[config.mk]
export PLATFORM = asap7
export DESIGN_NAME = cp0_flat
export DESIGN_NICKNAME = d
export VERILOG_FILES = /design/src/rtl/cp0_pkg.sv /design/src/rtl/cp0_if.sv /design/src/rtl/cp0.sv /design/src/flat_wrapper.sv
export SDC_FILE = /design/constraint.sdc
export NUM_CORES = 1
export LEC_CHECK = 0
export BUFFER_PORTS_ARGS = -buffer_cell BUFx4_ASAP7_75t_R
export CORE_MARGIN = 1.2
export CORE_UTILIZATION = 50
export CORNER = BC
export CTS_BUF_LIST = BUFx4_ASAP7_75t_R BUFx8_ASAP7_75t_R
export CTS_CLUSTER_SIZE = 12
export DETAILED_ROUTE_END_ITERATION = 12
export GPL_TIMING_DRIVEN = 1
export PLACE_DENSITY_LB_ADDON = 0.08
export SLEW_MARGIN = 10
export SYNTH_ARGS = -nofsm -noshare
export SYNTH_HDL_FRONTEND = slang
export SYNTH_SLANG_ARGS = --single-unit
[constraint.sdc]
# times in ps, capacitances in fF
create_clock -name clk -period 515 [get_ports clk]
set_clock_uncertainty 20 [all_clocks]
set_input_delay 103 -clock clk [delete_from_list [all_inputs] [get_ports clk]]
set_output_delay 103 -clock clk [all_outputs]
set_load 5 [all_outputs]
[src/rtl/cp0_pkg.sv]
// Shared CPU definitions: CP0 register numbers, field positions, exception codes
// and the handler address used by both cp0 and pc.
package cpu_defs;

    localparam logic [4:0] REG_SR    = 5'd12;
    localparam logic [4:0] REG_CAUSE = 5'd13;
    localparam logic [4:0] REG_EPC   = 5'd14;
    localparam logic [4:0] REG_PRID  = 5'd15;

    localparam int SR_IM_HI     = 15;
    localparam int SR_IM_LO     = 10;
    localparam int SR_EXL       = 1;
    localparam int SR_IE        = 0;
    localparam int CAUSE_BD     = 31;
    localparam int CAUSE_IP_HI  = 15;
    localparam int CAUSE_IP_LO  = 10;
    localparam int CAUSE_EXC_HI = 6;
    localparam int CAUSE_EXC_LO = 2;

    localparam logic [4:0] EXC_INT  = 5'd0;
    localparam logic [4:0] EXC_ADEL = 5'd4;
    localparam logic [4:0] EXC_ADES = 5'd5;
    localparam logic [4:0] EXC_RI   = 5'd10;
    localparam logic [4:0] EXC_OV   = 5'd12;

    localparam logic [31:0] HANDLER_ADDR = 32'h0000_4180;

    // Only the implemented fields are stored; everything else reads as zero.
    typedef struct packed {
        logic [5:0] im;
        logic       exl;
        logic       ie;
    } sr_t;

    typedef struct packed {
        logic       bd;
        logic [5:0] ip;
        logic [4:0] exc_code;
    } cause_t;

    function automatic logic [31:0] sr_word(input sr_t sr);
        logic [31:0] w;
        w                    = '0;
        w[SR_IM_HI:SR_IM_LO] = sr.im;
        w[SR_EXL]            = sr.exl;
        w[SR_IE]             = sr.ie;
        return w;
    endfunction

    function automatic logic [31:0] cause_word(input cause_t cause);
        logic [31:0] w;
        w                            = '0;
        w[CAUSE_BD]                  = cause.bd;
        w[CAUSE_IP_HI:CAUSE_IP_LO]   = cause.ip;
        w[CAUSE_EXC_HI:CAUSE_EXC_LO] = cause.exc_code;
        return w;
    endfunction

endpackage

[src/rtl/cp0_if.sv]
// Pipeline-to-CP0 bundle: M-stage mfc0/mtc0 traffic, victim info and interrupt lines,
// plus the request/EPC/read-data returned to the pipeline.
interface cp0_if;
    logic [4:0]  A1;
    logic [4:0]  A2;
    logic [31:0] DIn;
    logic        We;
    logic [31:0] PC;
    logic        BD;
    logic [4:0]  ExcCode;
    logic [5:0]  HWInt;
    logic        EXLClr;
    logic        IntReq;
    logic [31:0] EPC;
    logic [31:0] DOut;

    modport master (
        output A1, A2, DIn, We, PC, BD, ExcCode, HWInt, EXLClr,
        input  IntReq, EPC, DOut
    );

    modport slave (
        input  A1, A2, DIn, We, PC, BD, ExcCode, HWInt, EXLClr,
        output IntReq, EPC, DOut
    );
endinterface

[src/rtl/cp0.sv]
// Coprocessor 0: SR/Cause/EPC/PrID, interrupt-vs-exception arbitration and
// M-stage mfc0/mtc0 service. Drives the PC's IRQ and supplies EPC for eret.
module cp0
    import cpu_defs::*;
#(
    parameter logic [31:0] PRID = 32'h2016_1115
) (
    input  logic  clk,
    input  logic  reset,
    cp0_if.slave  bus
);

    sr_t         sr_q,    sr_d;
    cause_t      cause_q, cause_d;
    logic [31:0] epc_q,   epc_d;

    logic        int_pend;
    logic        exc_pend;
    logic        int_req;
    logic [31:0] victim_pc;

    // Live HWInt feeds the request, not the registered Cause.IP copy.
    always_comb begin
        int_pend  = (|(bus.HWInt & sr_q.im)) & sr_q.ie & ~sr_q.exl;
        exc_pend  = (bus.ExcCode != EXC_INT) & ~sr_q.exl;
        int_req   = ~reset & (int_pend | exc_pend);
        victim_pc = bus.BD ? (bus.PC - 32'd4) : bus.PC;
    end

    // NOTE: every always_comb output gets its hold value first so no path leaves it unassigned (no latch).
    always_comb begin
        sr_d        = sr_q;
        cause_d     = cause_q;
        epc_d       = epc_q;
        cause_d.ip  = bus.HWInt;

        if (int_req) begin
            // Entry wins outright: a concurrent mtc0 is discarded.
            sr_d.exl         = 1'b1;
            cause_d.bd       = bus.BD;
            cause_d.exc_code = int_pend ? EXC_INT : bus.ExcCode;
            epc_d            = {victim_pc[31:2], 2'b00};
        end else begin
            if (bus.We) begin
                case (bus.A2)
                    REG_SR: begin
                        sr_d.im  = bus.DIn[SR_IM_HI:SR_IM_LO];
                        sr_d.exl = bus.DIn[SR_EXL];
                        sr_d.ie  = bus.DIn[SR_IE];
                    end
                    REG_EPC: epc_d = {bus.DIn[31:2], 2'b00};
                    default: ;
                endcase
            end
            // eret is applied after the write so it always leaves EXL clear.
            if (bus.EXLClr) sr_d.exl = 1'b0;
        end
    end

    // NOTE: sequential state uses non-blocking assignments; reset is synchronous and outranks everything.
    always_ff @(posedge clk) begin
        if (reset) begin
            sr_q    <= '0;
            cause_q <= '0;
            epc_q   <= '0;
        end else begin
            sr_q    <= sr_d;
            cause_q <= cause_d;
            epc_q   <= epc_d;
        end
    end

    // Reads see committed state only; a same-cycle mtc0 is not bypassed.
    always_comb begin
        bus.DOut = '0;
        case (bus.A1)
            REG_SR:    bus.DOut = sr_word(sr_q);
            REG_CAUSE: bus.DOut = cause_word(cause_q);
            REG_EPC:   bus.DOut = epc_q;
            REG_PRID:  bus.DOut = PRID;
            default:   bus.DOut = '0;
        endcase
    end

    assign bus.IntReq = int_req;
    assign bus.EPC    = epc_q;

endmodule

[src/flat_wrapper.sv]
// flat-port wrapper written by rule: the top's interface ports become plain ports
module cp0_flat import cpu_defs::*;
#(
    parameter logic [31:0] PRID = 32'h2016_1115
)
  (clk, reset, bus_A1, bus_A2, bus_DIn, bus_We, bus_PC, bus_BD, bus_ExcCode, bus_HWInt, bus_EXLClr, bus_IntReq, bus_EPC, bus_DOut);
  cp0_if bus_i ();
  input  logic clk;
  input  logic reset;
  input wire logic [$bits(bus_i.A1)-1:0] bus_A1;
  input wire logic [$bits(bus_i.A2)-1:0] bus_A2;
  input wire logic [$bits(bus_i.DIn)-1:0] bus_DIn;
  input wire logic [$bits(bus_i.We)-1:0] bus_We;
  input wire logic [$bits(bus_i.PC)-1:0] bus_PC;
  input wire logic [$bits(bus_i.BD)-1:0] bus_BD;
  input wire logic [$bits(bus_i.ExcCode)-1:0] bus_ExcCode;
  input wire logic [$bits(bus_i.HWInt)-1:0] bus_HWInt;
  input wire logic [$bits(bus_i.EXLClr)-1:0] bus_EXLClr;
  output wire logic [$bits(bus_i.IntReq)-1:0] bus_IntReq;
  output wire logic [$bits(bus_i.EPC)-1:0] bus_EPC;
  output wire logic [$bits(bus_i.DOut)-1:0] bus_DOut;
  assign bus_i.A1 = bus_A1;
  assign bus_i.A2 = bus_A2;
  assign bus_i.DIn = bus_DIn;
  assign bus_i.We = bus_We;
  assign bus_i.PC = bus_PC;
  assign bus_i.BD = bus_BD;
  assign bus_i.ExcCode = bus_ExcCode;
  assign bus_i.HWInt = bus_HWInt;
  assign bus_i.EXLClr = bus_EXLClr;
  assign bus_IntReq = bus_i.IntReq;
  assign bus_EPC = bus_i.EPC;
  assign bus_DOut = bus_i.DOut;
  cp0 #(.PRID(PRID)) u_core (.clk(clk), .reset(reset), .bus(bus_i));
endmodule
==> results of run 1 <==
[synth_stat cells (all sizes together)]
library cell	number
OR3	22
AND2	16
OAI21	5
DFFHQN	50
OAI22	9
XOR2	18
NAND2	44
OR4	9
OA22	5
AND3	11
BUF	27
AOI22	3
AO22	4
TIELO	1
OA211	38
AND4	1
XNOR2	7
AO31	1
AOI211	24
INV	52
OA31	1
OA21	12
OR2	8
NOR2	20
AO21	8
AOI21	1
AO221	3
OR5	4
[cells in the final DEF, fill, tap and decap left out, types with 4 or more instances in the layout]
cell type	Yosys	routed
OAI21x1	5	5
OR4x1	9	9
INVx1	52	52
DFFHQNx1	50	50
AO21x1	8	8
AND3x1	11	11
NAND2x1	44	44
BUFx4	0	155
XOR2x2	18	18
OR3x1	21	21
OAI22x1	9	9
OR2x2	8	8
AOI211x1	24	24
OA211x2	38	38
OA22x2	5	5
OA21x2	12	12
AO22x1	4	4
AND2x2	16	16
NOR2x1	20	20
XNOR2x2	7	7
[routing by layer]
| metal | global-route usage (%) | share of wire [%] | up-vias | routed length [um] |
|---|---|---|---|---|
| M1 | - | - | 1666 | - |
| M7 | 0 | 0 | - | 0 |
| M3 | 19.4 | 46 | 246 | 582 |
| M4 | 4.72 | 12 | 87 | 155 |
| M6 | 0 | 0 | 0 | 0 |
| M5 | 4.46 | 7.7 | 0 | 98 |
| M2 | 19.8 | 34 | 2182 | 434 |
[logic make-up (layout without fill, tap and decap cells)]
kind of cell              count (synthesis)  count (layout)
xor gates and xnor gates                 25              25
AOI/OAI and AO/OA                       114             114
other                                     1               2
and+or+nand+nor                         135             135
DFF                                      50              50
buffers and inverters                    79             212
[stage by stage]
stage               instances  cell area, sq um  setup slack (ps)  power (W)
floorplan                 405              50.2               140   0.000250
global placement          603              65.9               120   0.000301
detailed placement        603              65.9               119   0.000301
CTS                       610              66.7               118   0.000378
global route              610              66.7               112   0.000387
finish                    610              66.7               117   0.000377
[final timing paths]
kind / from / endpoint / slack [ps] / cells after the start
min: u_core.bus.EPC[10]$_SDFFE_PP0P_ / u_core.bus.EPC[10]$_SDFFE_PP0P_ / 31 / 2
max reg2reg: u_core.sr_q[1]$_SDFFE_PP0P_ / u_core.bus.EPC[29]$_SDFFE_PP0P_ / 247 / 7
max: bus_A1[4] / bus_DOut[31] / 117 / 7
min reg2reg: u_core.bus.EPC[10]$_SDFFE_PP0P_ / u_core.bus.EPC[10]$_SDFFE_PP0P_ / 31 / 2
[worst register-to-register path, delay by kind of cell, from the launching register on]
family,cells,stage delay (ps)
DFF,1,59
buffers and inverters,2,43
and+or+nand+nor,1,20
AOI/OAI and AO/OA,4,126
[where the power goes]
part	internal, W	switching, W	leakage, nW
Sequential	0.000159	0.00000977	8.03
Combinational	0.0000674	0.0000595	33.6
Clock	0.0000333	0.0000480	0.582
[state kept, by name, summed over array words and instances (netlist names)]
register,cells
u_core.bus.EPC,30
u_core.cause_q,12
u_core.sr_q,8
[area by class of cell]
type / count / area [sq um]
Clock inverter: 1 / 0.0729
Sequential cell: 50 / 14.6
Multi-Input combinational cell: 274 / 31.3
Timing Repair Buffer: 153 / 15.6
Tie cell: 2 / 0.0875
Fill cell: 538 / 29.9
Inverter: 52 / 2.27
Clock buffer: 6 / 0.685
Tap cell: 72 / 2.10
==> impl_metrics.toml, run 1 <==
[clock_tree]
postCtsHoldBufs = 0
cts_root_buf = "BUFx4"
cts.clk_slew.worst_paths_ps = 22
cts.sinks = 50
cts_made_buffers = 5
postCtsSetupBuffers = 0
insertion_delay_ps = 44
cts_resized = 0
cts_tree = "done"
cts-htree-levels = 2
clock_path_buffers = 2

[sta]
worst_pin_slew_ps = 175
fmax_mhz = 2510
slew_viol_final = 0
hold_viol = 0
min_period_ps = 398
relSlewSlack_pct = 45.3
finalSetupViolCount = 0
fin_setup_tns_ps = 0
rsz0062_at_grt = "false"
post-route-period-util_pct = 77.4
holdWs_ps = 31.4

[critical_path]
cp.arrival_ps = 275
cp_num_buf_inv = 3
crit_type = "in2out"
path_common_cell = "BUFx4"
end_kind = "output pin"
critical_path.max_stage_delay_ps = 50
start_kind = "input pin"
crit_family = "simple AND/OR/NAND/NOR gates"
critical_path.slowest_cell = "OR2x2"
required_ps = 392
cp_cell_sequence = "BUFx4 -> INVx1 -> AND3x1 -> NAND2x1 -> OR2x2 -> OAI22x1 -> BUFx4"
crit_fanout = 17

[route]
dr_total_vias = 4181
wl_mm = 1.27
dr.pass1.iters = 4
drtIter0Drc = 80
wl_per_cell_um = 2.08
remaining_drc_errors = 0
postRouteAntennaNets = 0
via_per_inst = 6.85

[logic_synthesis]
avgSynthCellArea_sq_um = 0.124
syn_inst = 404
yosys.area_share.simple_pct = 24.1
synth_area_leaders = "DFFHQNx1, OA211x2, AOI211x1"
synthXorXnorAreaFrac_pct = 7.99
yosysTopAreaCell = "DFFHQNx1"
synthAdderAreaFrac_pct = 0
synth_comb_area_leader = "compound AO/OA/AOI/OAI gates"
synth_compound_area_share_pct = 30.2
ys_warn_count = 1
syn_area_sq_um = 50.2
synth_top_area_share_pct = 29.0
yosysUniqueCellTypes = 31
synth-seq-cells = 50
ys_seq_area_share_pct = 29.0

[die]
placeableCoreArea_sq_um = 96.6
die_y_um = 12.4
dieWidth_um = 12.4
dieArea_sq_um = 154
start_util_pct = 52.0
ios = 155
num_rows = 36

[worst_hold_path]
worst_hold_path_type = "reg2reg"

[placed_design]
port_buffers = 150
gp_congestion = 0.531
dpl.hpwl_mm = 1.02

[grt]
grt_util_all_layers_pct = 9.87
grt_pass1_vias = 4122
grt_max_degree = 30
grt_pass1_wl_mm = 1.96
grt_overflow_total = 0

[power]
leakage_nw = 42.2
p_per_area_nw_per_um2 = 5650
ir_worst_vdd_mv = 1.80

[final_layout]
diodes = 0
fin_nets = 628
syn_to_final_growth_pct = 32.8
utilization_pct = 69.1
drive_above_1_share_pct = 49.8

[flow_run]
maxCapViolCount = 0

[run_status]
outcome = "completed"
(Power assumes the default switching activity.)
==> run 2: changes to the inputs <==
clock period = 380 ps   (was 515 ps; I/O delays follow)
==> run 2 against run 1 <==
Cell area about the same. Largest cell class unchanged. Setup slack worse by 81 ps. Critical endpoint is now bus_DOut[6]. Flip-flop and latch count unchanged.
==> impl_metrics.toml, run 2 (synthesis gave the netlist of run 1 again) <==
[clock_tree]
cts.sinks = 50
cts_tree = "done"
cts_made_buffers = 5
cts_root_buf = "BUFx4"
insertion_delay_ps = 45
clock_path_buffers = 2
cts.clk_slew.worst_paths_ps = 22
cts-htree-levels = 2
postCtsSetupBuffers = 0
postCtsHoldBufs = 0
cts_resized = 0

[die]
placeableCoreArea_sq_um = 96.6
start_util_pct = 52.0
dieArea_sq_um = 154
dieWidth_um = 12.4
ios = 155
num_rows = 36
die_y_um = 12.4

[sta]
holdWs_ps = 28.9
rsz0062_at_grt = "false"
min_period_ps = 344
slew_viol_final = 0
finalSetupViolCount = 0
fmax_mhz = 2910
post-route-period-util_pct = 90.6
fin_setup_tns_ps = 0
hold_viol = 0
relSlewSlack_pct = 53.5
worst_pin_slew_ps = 149

[final_layout]
regArea_sq_um = 14.6
fin_nets = 629
final_cell_mix = "BUFx4, INVx1, DFFHQNx1, NAND2x1, OA211x2"
syn_to_final_growth_pct = 32.8
diodes = 0
drive_above_1_share_pct = 49.9
fillers = 571
multi_input_area_sq_um = 31.3
final_common_cell = "BUFx4"
largest_reg_flops = 30

[critical_path]
start_kind = "input pin"
end_kind = "output pin"
cp.arrival_ps = 248
crit_fanout = 17
crit_type = "in2out"
required_ps = 284

[worst_hold_path]
worst_hold_path_type = "in2reg"

[grt]
grt_util_all_layers_pct = 10.0
grt_max_degree = 53
grt_pass1_vias = 4191
grt_pass1_wl_mm = 1.98
grt_overflow_total = 0

[route]
dr_total_vias = 4114
drtIter0Drc = 100
dr_wl_m4_um = 162
postRouteAntennaNets = 0
wl_mm = 1.27
remaining_drc_errors = 0
via_per_inst = 6.73
dr.pass1.iters = 4
wl_m3_um = 576
wl_per_cell_um = 2.08
wl_m2_um = 434

[placed_design]
dpl.hpwl_mm = 1.01
gp_congestion = 0.536
port_buffers = 150

[power]
p_per_area_nw_per_um2 = 7600
ir_worst_vdd_mv = 2.49
leakage_nw = 42.1

[run_status]
outcome = "completed"

[flow_run]
maxCapViolCount = 0
-- run 2: cell count changes in the layout (fill, tap and decap cells not counted) --
| cell | delta |
|---|---|
| BUFx6f | -1 |
| INVx3 | -1 |
| INVx4 | +2 |
| BUFx8 | -1 |
| BUFx3 | +2 |
-- run 2: area by class of cell --
| class | count | share of cell area, % |
|---|---|---|
| clock buffers | 5 | 0.766 |
| clock inverters | 2 | 0.263 |
| inverters | 52 | 3.41 |
| multi-input cells | 274 | 46.9 |
| flip-flops and latches | 50 | 21.9 |
| well taps | 72 | 3.15 |
| tie cells | 2 | 0.131 |
| repair buffers | 154 | 23.5 |
-- run 2: through the flow --
stage / worst slack (ps) / cell area (sq um) / util (%) / total power [W] / instances
final: 35.9 / 66.6 / 69.0 / 0.000506 / 611
after global placement: 39.9 / 66.0 / 68.3 / 0.000408 / 604
after CTS: 37.1 / 66.6 / 69.0 / 0.000507 / 611
after global routing: 30.8 / 66.6 / 69.0 / 0.000519 / 611
after detailed placement: 37.2 / 66.0 / 68.3 / 0.000409 / 604
after floorplan: 58.7 / 50.2 / - / 0.000339 / 405
-- run 2: worst paths after layout --
kind / cells after the start / slack (ps) / endpoint / from
setup / recovery: 7 / 36 / bus_DOut[6] / bus_A1[4]
hold / removal: 2 / 29 / u_core.cause_q[6]$_SDFF_PP0_ / bus_HWInt[1]
setup reg to reg: 7 / 111 / u_core.bus.EPC[29]$_SDFFE_PP0P_ / u_core.sr_q[1]$_SDFFE_PP0P_
hold reg to reg: 2 / 32 / u_core.bus.EPC[10]$_SDFFE_PP0P_ / u_core.bus.EPC[10]$_SDFFE_PP0P_
-- run 2: routing by layer --
layer	track usage [%]	part of all wire, %	vias to the layer above
M1	-	-	1668
M2	20.1	34	2103
M3	19.6	45	259
M4	5.01	13	84
M5	4.43	7.5	0
M6	0	0	0
M7	0	0	-
-- run 2: report_power, final --
group	leakage (nW)	internal [W]	switching (W)	total (W)
combinational	33.6	0.0000917	0.0000809	0.000173
sequential	8.03	0.000215	0.0000132	0.000229
clock	0.511	0.0000354	0.0000697	0.000105
-- run 2: worst max-delay path: stages --
cell and delay, ps:
BUFx4 16, INVx1 6, AND3x1 29, NAND2x1 22, OR2x2 50, OAI22x1 19
BUFx4 26
